$ cat config.mk
export PLATFORM = asap7
export DESIGN_NAME = hc_sr04_multi_fsm
export DESIGN_NICKNAME = d
export VERILOG_FILES = /design/src/rtl/hc_sr04_multi_fsm.sv
export SDC_FILE = /design/constraint.sdc
export NUM_CORES = 1
export LEC_CHECK = 0
export ABC_AREA = 1
export BUFFER_PORTS_ARGS = -buffer_cell BUFx2_ASAP7_75t_R
export CAP_MARGIN = 20
export CORE_AREA = 1.2 1.2 19.2 19.4
export CORNER = TC
export DETAILED_ROUTE_END_ITERATION = 16
export DIE_AREA = 0 0 20.4 20.6
export PLACE_DENSITY_LB_ADDON = 0.1
export SLEW_MARGIN = 20
export SYNTH_ARGS = -nofsm -noshare
export SYNTH_HDL_FRONTEND = slang
export SYNTH_SLANG_ARGS = --single-unit
$ cat constraint.sdc
# times in ps, capacitances in fF
create_clock -name clk -period 370 [get_ports clk]
set_clock_uncertainty 10 [all_clocks]
set_input_delay 18.5 -clock clk [delete_from_list [all_inputs] [get_ports clk]]
set_output_delay 18.5 -clock clk [all_outputs]
set_load 1 [all_outputs]
$ cat src/rtl/hc_sr04_multi_fsm.sv
// Round-robin HC-SR04 ranging controller: one shared trigger/echo engine
// services N_CH sensors and keeps a per-channel range and timeout flag.
module hc_sr04_multi_fsm #(
    parameter int N_CH          = 4,
    parameter int DELAY_TRIGGER = 10,
    parameter int DELAY_ECHO    = 25000,
    parameter int DELAY_POSTFIX = 500000,
    parameter int DELAY_WIDTH   = $clog2(
        (DELAY_POSTFIX > DELAY_ECHO)
            ? ((DELAY_POSTFIX > DELAY_TRIGGER) ? DELAY_POSTFIX : DELAY_TRIGGER)
            : ((DELAY_ECHO > DELAY_TRIGGER) ? DELAY_ECHO : DELAY_TRIGGER)) + 1,
    parameter int RANGE_WIDTH   = 16,
    parameter int CH_WIDTH      = (N_CH > 1) ? $clog2(N_CH) : 1
) (
    input  logic                          clk,
    input  logic                          rst,
    input  logic                          strobe_us,
    input  logic                          strobe_sm,
    input  logic                          start,
    input  logic                          cont,
    input  logic [N_CH-1:0]               echo,
    output logic [N_CH-1:0]               trigger,
    output logic [N_CH*RANGE_WIDTH-1:0]   range,
    output logic [N_CH-1:0]               timeout,
    output logic                          valid,
    output logic [CH_WIDTH-1:0]           valid_ch,
    output logic                          busy
);

    typedef enum logic [2:0] {
        S_IDLE,
        S_TRIGGER,
        S_ECHO,
        S_SAVE,
        S_POSTFIX
    } state_t;

    localparam logic [DELAY_WIDTH-1:0] D_TRIG    = DELAY_WIDTH'(DELAY_TRIGGER);
    localparam logic [DELAY_WIDTH-1:0] D_ECHO    = DELAY_WIDTH'(DELAY_ECHO);
    localparam logic [DELAY_WIDTH-1:0] D_POST    = DELAY_WIDTH'(DELAY_POSTFIX);
    localparam logic [CH_WIDTH-1:0]    CH_LAST   = CH_WIDTH'(N_CH - 1);
    localparam logic [RANGE_WIDTH-1:0] RANGE_MAX = '1;

    state_t                               state_q, state_d;
    logic [CH_WIDTH-1:0]                  ch_q, ch_d;
    logic [DELAY_WIDTH-1:0]               delay_q, delay_d;
    logic [RANGE_WIDTH-1:0]               range_cnt_q, range_cnt_d;
    logic                                 echo_seen_q, echo_seen_d;
    logic                                 echo_late_q, echo_late_d;
    logic [N_CH-1:0]                      echo_meta_q, echo_sync_q;
    logic [N_CH-1:0][RANGE_WIDTH-1:0]     range_q, range_d;
    logic [N_CH-1:0]                      timeout_q, timeout_d;
    logic [N_CH-1:0]                      trigger_q, trigger_d;
    logic                                 valid_q, valid_d;
    logic [CH_WIDTH-1:0]                  valid_ch_q, valid_ch_d;
    logic                                 busy_q, busy_d;
    logic                                 echo_s;

    assign echo_s = echo_sync_q[ch_q];

    always_comb begin
        // NOTE: every _d gets a default first so no path through the case infers a latch.
        state_d     = state_q;
        ch_d        = ch_q;
        range_cnt_d = range_cnt_q;
        echo_seen_d = echo_seen_q;
        echo_late_d = echo_late_q;
        range_d     = range_q;
        timeout_d   = timeout_q;
        valid_d     = 1'b0;
        valid_ch_d  = valid_ch_q;

        case (state_q)
            S_IDLE: begin
                if (start || cont) begin
                    state_d = S_TRIGGER;
                    ch_d    = '0;
                end
            end
            S_TRIGGER: begin
                if (delay_q == D_TRIG) state_d = S_ECHO;
            end
            S_ECHO: begin
                if (strobe_sm && echo_s && (range_cnt_q != RANGE_MAX))
                    range_cnt_d = range_cnt_q + 1'b1;
                if (echo_s) echo_seen_d = 1'b1;
                // An echo still high when the window closes is an unfinished pulse.
                if (delay_q == D_ECHO) begin
                    state_d     = S_SAVE;
                    echo_late_d = echo_s;
                end
            end
            S_SAVE: begin
                state_d = S_POSTFIX;
                if (!echo_seen_q || echo_late_q) begin
                    timeout_d[ch_q] = 1'b1;
                    range_d[ch_q]   = RANGE_MAX;
                end else begin
                    timeout_d[ch_q] = 1'b0;
                    range_d[ch_q]   = range_cnt_q;
                end
                valid_d    = 1'b1;
                valid_ch_d = ch_q;
            end
            S_POSTFIX: begin
                if (delay_q == D_POST) begin
                    if (ch_q != CH_LAST) begin
                        ch_d    = ch_q + 1'b1;
                        state_d = S_TRIGGER;
                    end else if (cont) begin
                        ch_d    = '0;
                        state_d = S_TRIGGER;
                    end else begin
                        ch_d    = '0;
                        state_d = S_IDLE;
                    end
                end
            end
            default: state_d = S_IDLE;
        endcase

        if ((state_d == S_TRIGGER) && (state_q != S_TRIGGER)) begin
            range_cnt_d = '0;
            echo_seen_d = 1'b0;
            echo_late_d = 1'b0;
        end

        if (state_d != state_q)
            delay_d = '0;
        else if (strobe_us)
            delay_d = delay_q + 1'b1;
        else
            delay_d = delay_q;

        for (int i = 0; i < N_CH; i++)
            trigger_d[i] = (state_d == S_TRIGGER) && (ch_d == CH_WIDTH'(i));
        busy_d = (state_d != S_IDLE);
    end

    // NOTE: sequential state uses non-blocking assignments only, so every flop samples pre-edge values.
    always_ff @(posedge clk or posedge rst) begin
        if (rst) begin
            state_q     <= S_IDLE;
            ch_q        <= '0;
            delay_q     <= '0;
            range_cnt_q <= '0;
            echo_seen_q <= 1'b0;
            echo_late_q <= 1'b0;
            echo_meta_q <= '0;
            echo_sync_q <= '0;
            // NOTE: the result bank is reset too, since a reset must clear all published ranges.
            range_q     <= '0;
            timeout_q   <= '0;
            trigger_q   <= '0;
            valid_q     <= 1'b0;
            valid_ch_q  <= '0;
            busy_q      <= 1'b0;
        end else begin
            state_q     <= state_d;
            ch_q        <= ch_d;
            delay_q     <= delay_d;
            range_cnt_q <= range_cnt_d;
            echo_seen_q <= echo_seen_d;
            echo_late_q <= echo_late_d;
            echo_meta_q <= echo;
            echo_sync_q <= echo_meta_q;
            range_q     <= range_d;
            timeout_q   <= timeout_d;
            trigger_q   <= trigger_d;
            valid_q     <= valid_d;
            valid_ch_q  <= valid_ch_d;
            busy_q      <= busy_d;
        end
    end

    assign trigger  = trigger_q;
    assign range    = range_q;
    assign timeout  = timeout_q;
    assign valid    = valid_q;
    assign valid_ch = valid_ch_q;
    assign busy     = busy_q;

endmodule

## Word-level counts from Yosys, hierarchy flattened

Cells that the tools add are included.

- Bits in registers: 127
- Latch bits: 0
- Memory bits (writable): 0
- Memory bits (read-only): 0
- Input bits: 10
- Output and inout port bits: 76
- Memories: 0

- Add/sub/neg operators: 3
- Multiply operators: 0
- Divide/modulo/power cells: 0
- Order comparisons: 2
- Eq/ne operators: 15
- Shift-type cells: 0
- Mux-type cells: 32
- Bitwise logic cells: 4
- Reductions and logical operators: 22

Operators by type and width:

| kind | count |
|---|---|
| $bwmux 64 | 1 |
| $mux 16 | 4 |
| $mux 64 | 1 |
| $or 64x64->64 | 1 |
| $mux 20 | 2 |
| $demux 16 s2 | 1 |
| $add 20x1->20 const B | 1 |
| $eq 20x15->1 const B | 1 |
| $eq 20x19->1 const B | 1 |
| $eq 20x4->1 const B | 1 |
| $add 16x1->16 const B | 1 |
| $ne 16x16->1 const B | 1 |
| $pmux 3 s5 | 1 |
| $mux 3 | 4 |
| $mux 1 | 11 |
| $reduce_bool 2->1 | 5 |
| $logic_and 1x1->1 | 8 |
| $eq 3x1->1 const B | 2 |
| $eq 3x2->1 const B | 2 |
| $mux 2 | 3 |
| $reduce_and 2->1 | 3 |
| $and 4x4->4 | 1 |
| $eq 2x2->1 const B | 2 |
| $mux 4 | 1 |
| other kinds (18) | 19 |

## Depth between registers and ports, before layout

Gate-level depths: netlist of run 1.

- Depth after elaboration: 8
- Depth in mapped cells: 12
- Depth with buffers taken out: 11

## Worst setup path after synthesis of run 1

Ideal clock, no wire load.

- Path kind: register to register
- Start point: register delay_q[6]
- End point: register range_cnt_q[2]
- Setup time: 28.5 ps
- Data arrival time: 308.6 ps
- Data required time: 331.5 ps
- Setup slack: 22.9 ps
- Stages on the path, launching flop included: 11
- Path buffers: 1
- Period minus slack after synthesis: 347.1 ps
- Cell sequence: DFFASRHQNx1 NAND2x1 NOR2x1 NAND3x1 NOR2x1 NAND3x2 AOI21x1 NAND2x2 NAND2x2 BUFx12f OAI21x1

- Word-level cells in the longest chain between the ends: 7
- Elaborated cells on any way between the ends: 13

Ends and longest elaborated chain:

| item | line | text |
|---|---|---|
| start, declared | 46 | `logic [DELAY_WIDTH-1:0] delay_q, delay_d;` |
| start signal, assigned | 161 | `delay_q <= delay_d;` |
| $eq 20x19->1 (tied with other cells) | 106 | `if (delay_q == D_POST) begin` |
| $mux 3, on equally long branches | 106, 81, 88 |  |
| $pmux 3 s5 (*) | 73 | `case (state_q)` |
| $eq 3x1->1 (*) | 122 | `if ((state_d == S_TRIGGER) && (state_q != S_TRIGGER)) begin` |
| $logic_and 1x1->1 (*) | 122 |  |
| $reduce_bool 2->1 (no line) | n/a |  |
| $reduce_and 2->1 (no line) | n/a |  |
| end signal, assigned | 162 | `range_cnt_q <= range_cnt_d;` |
| end, declared | 47 | `logic [RANGE_WIDTH-1:0] range_cnt_q, range_cnt_d;` |

Mark *: on every way between the ends. The rest lies on a longest branch, timed or not.
A chain may end at the register's enable or synchronous reset.

## Worst setup path in the final report of run 1

- Start point: register range_cnt_q[1]
- End point: register range_cnt_q[2]

- Word-level cells in the longest chain between the ends: 4
- Elaborated cells on any way between the ends: 8

Ends and longest elaborated chain:

| item | line | text |
|---|---|---|
| $add 16x1->16 or $ne 16x16->1 (tied branches) | 85, 84 |  |
| $mux 16 or $logic_and 1x1->1 (tied branches) | 84 | `if (strobe_sm && echo_s && (range_cnt_q != RANGE_MAX))` |
| $mux 16 or $reduce_bool 2->1 (tied branches) | n/a |  |
| $mux 16 or $reduce_and 2->1 (tied branches) | n/a |  |

Several ways; a longest one is shown, not always the timed one. The select of a mux whose other input is x is not followed.

==> qor.csv, run 1 <==
metric,value,unit
grt_use_total,6.18,%
final_core_util,37.1,%
dr_wl_m4,108,um
die_h,20.6,um
synth-xor-area-share,3.19,%
grt_max_degree,91,
ir_worst_vdd,3.08,mV
tightestPinTransition,197,ps
cts_root_buffer,BUFx4,
num_vias,6460,
period_share,94.0,%
synth_cells,668,
h-tree-depth,4,
grt_overflow,0,
nFillCells,1702,
synth-seq-cells,127,
core-area,319,sq um
cts_tree,built,
routed_wl,2100,um
avgSynthCellArea,0.143,sq um
whs,0.644,ps
final-max-slew-violation-count,0,
ctsResizeCount,0,
worst_r2r_path_depth,8,
hold_depth,6,
dp_hpwl,1500,um
synth_comb_area_leader,simple AND/OR/NAND/NOR gates,
synth-adder-area-share,0,%
synthSimpleGateAreaFrac,19.6,%
min_path_type,input pin to flip-flop,
post_synth_num_cell_types,29,
area_growth,24.3,%
wl_m2,931,um
outcome,"complete, no violations",
clk_pin_slew_worst_paths,16,ps
drive_gt1_share,31.2,%
io_pins,86,
floorplan.initialDensity,29.9,%
r2r_setup_slack,22,ps
setup_viol,0,
drtAntennaViolNets,0,
period_needed,348,ps
crit_path_start_kind,flip-flop,
synth_top_cell_area_share,50.4,%
nets,945,
end_kind,flip-flop,
synthTopCellsByArea,"DFFASRHQNx1 50%, OA21x2 7.2%, INVx1 6.4%",
io_buffers,85,
min_to,range_cnt_q[0],
clkSinkCount,127,
tns,0,ps
routedWlPerCell,1.95,um
clk_path_buf_depth,2,
grt_pass1_wl,3260,um
ys_seq_area_share,50.4,%
dr.pass1.iters,3,
grt_pass1_vias,5931,
max_freq,2880,MHz
crit_required,422,ps
vias_per_cell,5.99,
hp-start,strobe_sm,
relSlewSlack,38.3,%
p_leak,94.8,nW
worstReg2RegStart,range_cnt_q[1],
final_area,119,sq um
syn-cell-area,95.4,sq um
cts_setup_buffers,0,
drt_iter0_markers,115,
critPathKind,flip-flop to flip-flop,
diodes,0,
numCtsBuffers,17,
path_max_fanout,13,
maxCapViolations,0,
hold_buffers,35,
clkLatencyLatePin,85,ps
yosysWarnings,1,
fp-row-count,66,
p_total,0.00111,W
gp_congestion,0.524,
wl_m3,1010,um
p_per_area,9350,mW/mm^2
die_x,20.4,um
rsz0062_at_grt,false,
critPathArrivalTime,399,ps
yosys.area.top_type,DFFASRHQNx1,
drc,0,
reg2reg_to,range_cnt_q[2],
synth_compound_area_share,17.4,%
die_area,420,sq um
placed_area,111,sq um
hold_violations,0,
[metal layers]
metal,part of all wire [%],track usage [%],up-vias
M4,5.2,1.84,51
M6,0,0,0
M7,0,0,-
M1,-,-,2502
M3,48,12.0,196
M2,44,14.9,3711
M5,2.1,1.51,0
[logic make-up after synthesis]
kind of cell,count (synthesis)
compound gates,164
xor+xnor,19
buf+inv,171
flops,127
other cells,1
simple gates,186
[sequential cells by signal (all words and copies together), names as in the netlist, 2 cells and up]
| signal | flops |
|---|---|
| timeout | 4 |
| delay_q | 20 |
| range | 64 |
| trigger | 4 |
| state_q | 3 |
| range_cnt_q | 16 |
| valid_ch | 2 |
| echo_sync_q | 4 |
| ch_q | 2 |
| echo_meta_q | 4 |
[synth_stat cells]
library cell    n
INVx1         140
DFFASRHQNx1   127
OA21x2         67
AO21x1         56
NAND2x1        48
NOR2x1         48
OAI21x1        26
OR3x1          23
XOR2x2         19
BUFx2          18
AND4x1         14
NAND3x1        13
AND3x1         12
AND2x2         10
AOI21x1        10
NAND2x2         9
BUFx6f          4
NOR3x1          4
AO32x1          3
BUFx3           3
INVx2           3
AOI22x1         2
BUFx4f          2
NOR2x2          2
AND3x4          1
BUFx12f         1
NAND3x2         1
OR2x2           1
TIEHIx1         1
[critical path: stages, from the launching register on]
cell,delay [ps]
DFFASRHQNx1,80
NOR3x1,38
NAND3x1,36
NOR3x1,31
NAND3x1,26
OAI21x1,20
NAND2x2,45
NAND2x1,21
OAI21x1,11
[power breakdown]
part           switching (W)  internal, W  total (W)
clock network       0.000186     0.000216   0.000402
logic               0.000181     0.000136   0.000317
registers          0.0000306     0.000360   0.000390
[final cells by class]
type | instances | area, sq um | area share [%]
clock buffer | 19 | 3.62 | 3.05
clock inverter | 11 | 1.25 | 1.06
inverter | 143 | 6.34 | 5.35
multi-input combinational | 369 | 38.3 | 32.3
sequential | 127 | 48.1 | 40.6
tap | 132 | 3.85 | 3.24
tie | 127 | 5.55 | 4.68
timing repair buffer | 150 | 11.6 | 9.77
[placed cells by master, fill, tap and decap left out, drive strengths merged]
master     Yosys  layout
BUF           28     169
AO32           3       3
NOR3           4       4
AND2          10      10
NAND2         57      57
INV          143     153
XOR2          19      19
AND4          14      14
AOI21         10      10
CKINVDC        0       1
OR2            1       1
DFFASRHQN    127     127
NOR2          50      50
NAND3         14      14
OAI21         26      26
AOI22          2       2
OA21          67      67
TIEHI          1     127
OR3           23      23
AND3          13      13
AO21          56      56
[worst max-delay path by stage]
stage	start	end	slack (ps)
6_report	range_cnt_q[1]	range_cnt_q[2]	22
5_1_grt	ch_q[1]	range_cnt_q[2]	6
4_1_cts	range_cnt_q[1]	range_cnt_q[4]	23
3_5_place_dp	range_cnt_q[1]	range_cnt_q[4]	24
3_3_place_gp	delay_q[1]	range_cnt_q[4]	27
2_1_floorplan	delay_q[6]	range_cnt_q[2]	23
[stage by stage]
stage / setup WS, ps / instances
3_3_place_gp: 27.0 / 1012
5_1_grt: 6.05 / 1078
4_1_cts: 22.8 / 1077
2_1_floorplan: 22.9 / 794
3_5_place_dp: 23.7 / 1012
6_report: 22.2 / 1078
Note: power is estimated with default switching activity, not from simulation.
==> run 2, diff against run 1 <==
--- a/config.mk
+++ b/config.mk
@@ -7,11 +7,10 @@
 export LEC_CHECK = 0
 export ABC_AREA = 1
 export BUFFER_PORTS_ARGS = -buffer_cell BUFx2_ASAP7_75t_R
-export CAP_MARGIN = 20
-export CORE_AREA = 1.2 1.2 19.2 19.4
+export CORE_AREA = 1.5 1.5 19.5 19.7
 export CORNER = TC
 export DETAILED_ROUTE_END_ITERATION = 16
-export DIE_AREA = 0 0 20.4 20.6
+export DIE_AREA = 0 0 21 21.2
 export PLACE_DENSITY_LB_ADDON = 0.1
 export SLEW_MARGIN = 20
 export SYNTH_ARGS = -nofsm -noshare
==> constraint.sdc (replaced) <==
# times in ps, capacitances in fF
create_clock -name clk -period 306 [get_ports clk]
set_clock_uncertainty 10 [all_clocks]
set_input_delay 15.3 -clock clk [delete_from_list [all_inputs] [get_ports clk]]
set_output_delay 15.3 -clock clk [all_outputs]
set_load 1 [all_outputs]
==> qor.csv, run 2 (synthesis gave the netlist of run 1 again) <==
metric,value,unit,change
outcome,finished with violations,,"was complete, no violations"
violations,setup timing,,
clk_path_buf_depth,2,,unchanged
end_kind,flip-flop,,unchanged
grt_overflow,0,,unchanged
fp-row-count,66,,unchanged
setup_viol,34,,was 0
area_growth,35.9,%,was 24.3%
h-tree-depth,4,,unchanged
tightestPinTransition,132,ps,was 197 ps
critPathKind,flip-flop to flip-flop,,unchanged
drtAntennaViolNets,0,,unchanged
clkSinkCount,127,,unchanged
final-max-slew-violation-count,0,,unchanged
io_buffers,85,,unchanged
gp_congestion,0.551,,was 0.524
layout_common_cells,"130 x INVx1, 127 x DFFASRHQNx1, 127 x TIEHIx1",,"was 138 x INVx1, 127 x DFFASRHQNx1, 127 x TIEHIx1"
nets,1038,,was 945
drc,0,,unchanged
p_per_area,11400,mW/mm^2,was 9350 mW/mm^2
fin_ws,-11.0,ps,was 22.2 ps
diodes,0,,unchanged
clkLatencyLatePin,87,ps,was 85 ps
largest_reg_flops,64,,unchanged
grt_use_total,6.18,%,about the same
crit_end,range_cnt_q[0],,was range_cnt_q[2]
p_leak,118,nW,was 94.8 nW
rsz0062_at_grt,true,,was false
grt_pass1_vias,6429,,"was 5,931"
die_h,21.2,um,was 20.6 um
nFillCells,1724,,"was 1,702"
crit_path_start_kind,flip-flop,,unchanged
path_max_fanout,8,,was 13
dp_cells,1092,,"was 1,012"
startpoint,delay_q[8],,was range_cnt_q[1]
hold_violations,0,,unchanged
grt_pass1_wl,3430,um,was 3260 um
worstReg2RegStart,delay_q[8],,was range_cnt_q[1]
routed_wl,2210,um,was 2100 um
tns,-227,ps,was 0 ps
final_core_util,40.5,%,was 37.1%
instances_no_fill,1173,,"was 1,078"
max_freq,3150,MHz,was 2880 MHz
critPathArrivalTime,368,ps,was 399 ps
worst_r2r_path_depth,12,,was 8
cts_tree,built,,unchanged
period_share,104,%,was 94.0%
floorplan.initialDensity,29.8,%,was 29.9%
reg2reg_to,range_cnt_q[0],,was range_cnt_q[2]
vias_per_cell,5.73,,was 5.99
core-area,320,sq um,was 319 sq um
clk_pin_slew_worst_paths,16,ps,about the same
final_common_cell,INVx1,,unchanged
r2r_setup_slack,-11,ps,was 22 ps
numCtsBuffers,17,,unchanged
die_x,21,um,was 20.4 um
cts_root_buffer,BUFx4,,unchanged
die_area,445,sq um,was 420 sq um
io_pins,86,,unchanged
period_needed,317,ps,was 348 ps
crit_required,357,ps,was 422 ps
dp_hpwl,1630,um,was 1500 um
dr.pass1.iters,4,,was 3
routedWlPerCell,1.88,um,was 1.95 um
relSlewSlack,58.6,%,was 38.3%
min_path_type,input pin to flip-flop,,unchanged
maxCapViolations,0,,unchanged
drive_gt1_share,40.0,%,was 31.2%
ir_worst_vdd,3.54,mV,was 3.08 mV
drt_iter0_markers,99,,was 115
num_vias,6724,,"was 6,460"
grt_max_degree,67,,was 91
==> run 2: cell types whose count changed in the layout (fill, tap and decap cells not counted), sizes merged <==
cell,before,now
CKINVDC,1,0
BUF,169,266
INV,153,152
==> run 2: critical path, stage by stage, from the launching register on <==
cell and delay (ps):
DFFASRHQNx1 71, BUFx3 27, NAND2x2 10, NOR2x2 14, NAND2x2 11, NOR2x2 15
AOI21x1 12, NOR2x1 23, AOI21x1 22, NAND2x2 22, NAND2x2 13, BUFx6f 24
AOI21x1 13
==> run 2: how the worst min path moves through the flow <==
| stage | cells past startpoint | start | endpoint |
|---|---|---|---|
| after CTS | 6 | echo[2] | echo_meta_q[2] |
| after global placement | 1 | echo[2] | echo_meta_q[2] |
| after global routing | 6 | echo[2] | echo_meta_q[2] |
| final | 7 | strobe_sm | range_cnt_q[14] |
| after detailed placement | 1 | echo[2] | echo_meta_q[2] |
| after floorplan | 0 | echo[0] | echo_meta_q[0] |
==> run 2: area by class of cell <==
| cell class | instances | area (sq um) | share of cell area (%) |
|---|---|---|---|
| Clock inverter | 9 | 0.860 | 0.663 |
| Sequential cell | 127 | 48.1 | 37.1 |
| Clock buffer | 23 | 4.43 | 3.42 |
| Tie cell | 127 | 5.55 | 4.28 |
| Tap cell | 132 | 3.85 | 2.97 |
| Multi-Input combinational cell | 369 | 39.5 | 30.5 |
| Timing Repair Buffer | 243 | 20.8 | 16.1 |
| Inverter | 143 | 6.49 | 5.00 |
==> run 2: where the power goes <==
part	switching, W	leakage (nW)	internal [W]
clock network	0.000222	7.61	0.000313
logic	0.000252	92.0	0.000224
registers	0.0000272	18.9	0.000435
==> run 2: routing by layer <==
metal	share of wire (%)	up-vias	wire [um]	global-route usage [%]
M3	50	192	1110	12.7
M2	43	3794	940	14.1
M5	2.1	0	47	1.54
M6	0	0	0	0
M7	0	-	0	0
M1	-	2687	-	-
M4	5.0	51	110	1.70
==> run 2: stage by stage <==
step | cell area [sq um] | power [W] | setup WS [ps] | hold WS (ps)
6_report | 130 | 0.00147 | -11.0 | 3.92
5_1_grt | 130 | 0.00153 | -22.6 | 1.37
4_1_cts | 129 | 0.00149 | -10.7 | 0.474
3_5_place_dp | 119 | 0.000908 | -14.4 | 10.8
3_3_place_gp | 119 | 0.000908 | -13.6 | 10.7
2_1_floorplan | 102 | 0.000765 | -31.9 | -5.08
==> run 2: timing repair <==
item | CTS | global route
pin swaps | 25 | 20
endpoints found under the setup margin | 42 | 43
hold buffers | 31 | 4
setup buffers | 11 | 3
endpoints found under the hold margin | 121 | 9
gates resized for setup | 14 | 11
cloned | 2 | 0
==> run 3, diff against run 2 <==
--- a/config.mk
+++ b/config.mk
@@ -12,6 +12,7 @@
 export DETAILED_ROUTE_END_ITERATION = 16
 export DIE_AREA = 0 0 21 21.2
 export PLACE_DENSITY_LB_ADDON = 0.1
+export SKIP_LAST_GASP = 1
 export SLEW_MARGIN = 20
 export SYNTH_ARGS = -nofsm -noshare
 export SYNTH_HDL_FRONTEND = slang
==> constraint.sdc (replaced) <==
# times in ps, capacitances in fF
create_clock -name clk -period 306 [get_ports clk]
set_clock_uncertainty 10 [all_clocks]
set_input_delay 15.3 -clock clk [delete_from_list [all_inputs] [get_ports clk]]
set_output_delay 15.3 -clock clk [all_outputs]
set_load 10 [all_outputs]
==> qor.csv, run 3 (synthesis gave the netlist of run 1 again) <==
metric,value,unit,change
rsz0062_at_grt,true,,unchanged
grt_use_total,6.18,%,unchanged
path_delay_family,simple AND/OR/NAND/NOR gates,,unchanged
h-tree-depth,4,,unchanged
swShare,42.1,%,was 34.1%
die_area,445,sq um,unchanged
grt_overflow,0,,unchanged
p_seq_share,27.5,%,was 31.4%
fin_ws,-11.0,ps,about the same
critPathArrivalTime,368,ps,about the same
io_buffers,85,,unchanged
busiest_layer,M2,,unchanged
nets,1038,,unchanged
violations,setup timing,,unchanged
dr.pass1.iters,4,,unchanged
grt_pass1_wl,3430,um,unchanged
clkSinkCount,127,,unchanged
num_vias,6748,,"was 6,724"
drive_gt1_share,39.8,%,was 40.0%
crit_path_start_kind,flip-flop,,unchanged
relSlewSlack,58.1,%,was 58.6%
outcome,finished with violations,,unchanged
setup_viol,35,,was 34
die_h,21.2,um,unchanged
io_pins,86,,unchanged
max_freq,3150,MHz,about the same
final-max-slew-violation-count,0,,unchanged
die_x,21,um,unchanged
use_m2,14.1,%,unchanged
vias_per_cell,5.75,,was 5.73
routed_wl,2210,um,about the same
routedWlPerCell,1.88,um,about the same
multi_input_area,39.4,sq um,was 39.5 sq um
slowest_stage,DFFASRHQNx1,,unchanged
final_core_util,40.4,%,was 40.5%
largest_reg_flops,64,,unchanged
clkLatencyLatePin,87,ps,about the same
period_share,104,%,about the same
crit_required,357,ps,about the same
p_per_area,13000,mW/mm^2,"was 11,400 mW/mm^2"
drt_iter0_markers,102,,was 99
final_common_cell,INVx1,,unchanged
dp_hpwl,1630,um,unchanged
area_growth,35.8,%,was 35.9%
grt_max_degree,67,,unchanged
core-area,320,sq um,unchanged
fp-row-count,66,,unchanged
clk_path_buf_depth,2,,unchanged
critPathMostFrequentCell,NAND2x2,,unchanged
pwr-share-clk,31.8,%,was 36.3%
end_kind,flip-flop,,unchanged
crit_buf_inv,2,,unchanged
cts_tree,built,,unchanged
period_needed,317,ps,about the same
clk_pin_slew_worst_paths,16,ps,about the same
maxCapViolations,0,,unchanged
layout_common_cells,"130 x INVx1, 127 x DFFASRHQNx1, 127 x TIEHIx1",,unchanged
diodes,0,,unchanged
intPower,0.000974,W,was 0.000971 W
hold_violations,0,,unchanged
floorplan.initialDensity,29.8,%,unchanged
tightestPinTransition,134,ps,was 132 ps
grt_util_m4,1.70,%,unchanged
gp_congestion,0.551,,unchanged
grt_pass1_vias,6431,,"was 6,429"
critPathKind,flip-flop to flip-flop,,unchanged
cts_root_buffer,BUFx4,,unchanged
cp_slowest_stage_delay,71,ps,about the same
path_max_fanout,8,,unchanged
seqCellArea,48.1,sq um,unchanged
path_cells,"BUFx3, NAND2x2, NOR2x2, NAND2x2, NOR2x2, AOI21x1, NOR2x1, AOI21x1, NAND2x2, NAND2x2, BUFx6f, AOI21x1",,unchanged
drtAntennaViolNets,0,,unchanged
numCtsBuffers,17,,unchanged
ir_worst_vdd,3.70,mV,was 3.54 mV
comb_power_share,40.8,%,was 32.3%
drc,0,,unchanged
nFillCells,1722,,"was 1,724"
grt_use_m3,12.7,%,unchanged
p_leak,118,nW,about the same
switchingPower,0.000708,W,was 0.000501 W
p_total,0.00168,W,was 0.00147 W
whs,3.91,ps,was 3.92 ps
min_path_type,input pin to flip-flop,,unchanged
## run 3: cell type report
cell class | count | area share (%)
clock buffer | 23 | 3.42
tie | 127 | 4.29
multi-input combinational | 369 | 30.4
timing repair buffer | 243 | 16.1
inverter | 143 | 5.01
clock inverter | 9 | 0.664
tap | 132 | 2.97
sequential | 127 | 37.1
## run 3: power by group through the flow
stage	registers (W)	logic, W	clock network [W]
final	0.000462	0.000686	0.000535
after detailed placement	0.000471	0.000649	0
after global routing	0.000465	0.000716	0.000560
after CTS	0.000462	0.000689	0.000545
after global placement	0.000470	0.000649	0
after floorplan	0.000472	0.000502	0
## run 3: timing repair
action / CTS / global route
hold endpoints to repair: 121 / 9
pin swaps: 24 / 19
resized for setup: 14 / 9
endpoints found under the setup margin: 42 / 43
setup buffers: 11 / 3
hold buffers: 31 / 4
cloned: 2 / 0
## run 3: final timing paths
path | startpoint | endpoint | slack [ps] | cells past startpoint
max | delay_q[8] | range_cnt_q[0] | -11 | 12
min | strobe_sm | range_cnt_q[14] | 4 | 7
max reg2reg | delay_q[8] | range_cnt_q[0] | -11 | 12
min in group asynchronous | rst | valid_ch[1] | 18 | 7
max in group asynchronous | rst | range[53] | 197 | 7
min reg2reg | echo_meta_q[2] | echo_sync_q[2] | 34 | 1
## run 3: tightest hold or removal path, stage by stage
cell and delay, ps:
BUFx2 15, BUFx2 18, INVx1 11, NOR2x2 16, OAI21x1 13, AO21x1 17
OAI21x1 7
## run 3: stage by stage
| stage | instance area (sq um) | std cells | setup WS, ps | setup TNS (ps) |
|---|---|---|---|---|
| finish | 130 | 1173 | -11.0 | -227 |
| global route | 130 | 1173 | -22.6 | -688 |
| CTS | 129 | 1167 | -10.7 | -212 |
| detailed placement | 119 | 1092 | -14.4 | -309 |
| global placement | 119 | 1092 | -13.6 | -268 |
| floorplan | 102 | 794 | -31.9 | -522 |
## run 3: metal layers
layer | wire length [um] | share of wire (%) | up-vias
M4 | 109 | 4.9 | 51
M2 | 941 | 43 | 3822
M1 | - | - | 2687
M7 | 0 | 0 | -
M5 | 47 | 2.1 | 0
M3 | 1110 | 50 | 188
M6 | 0 | 0 | 0
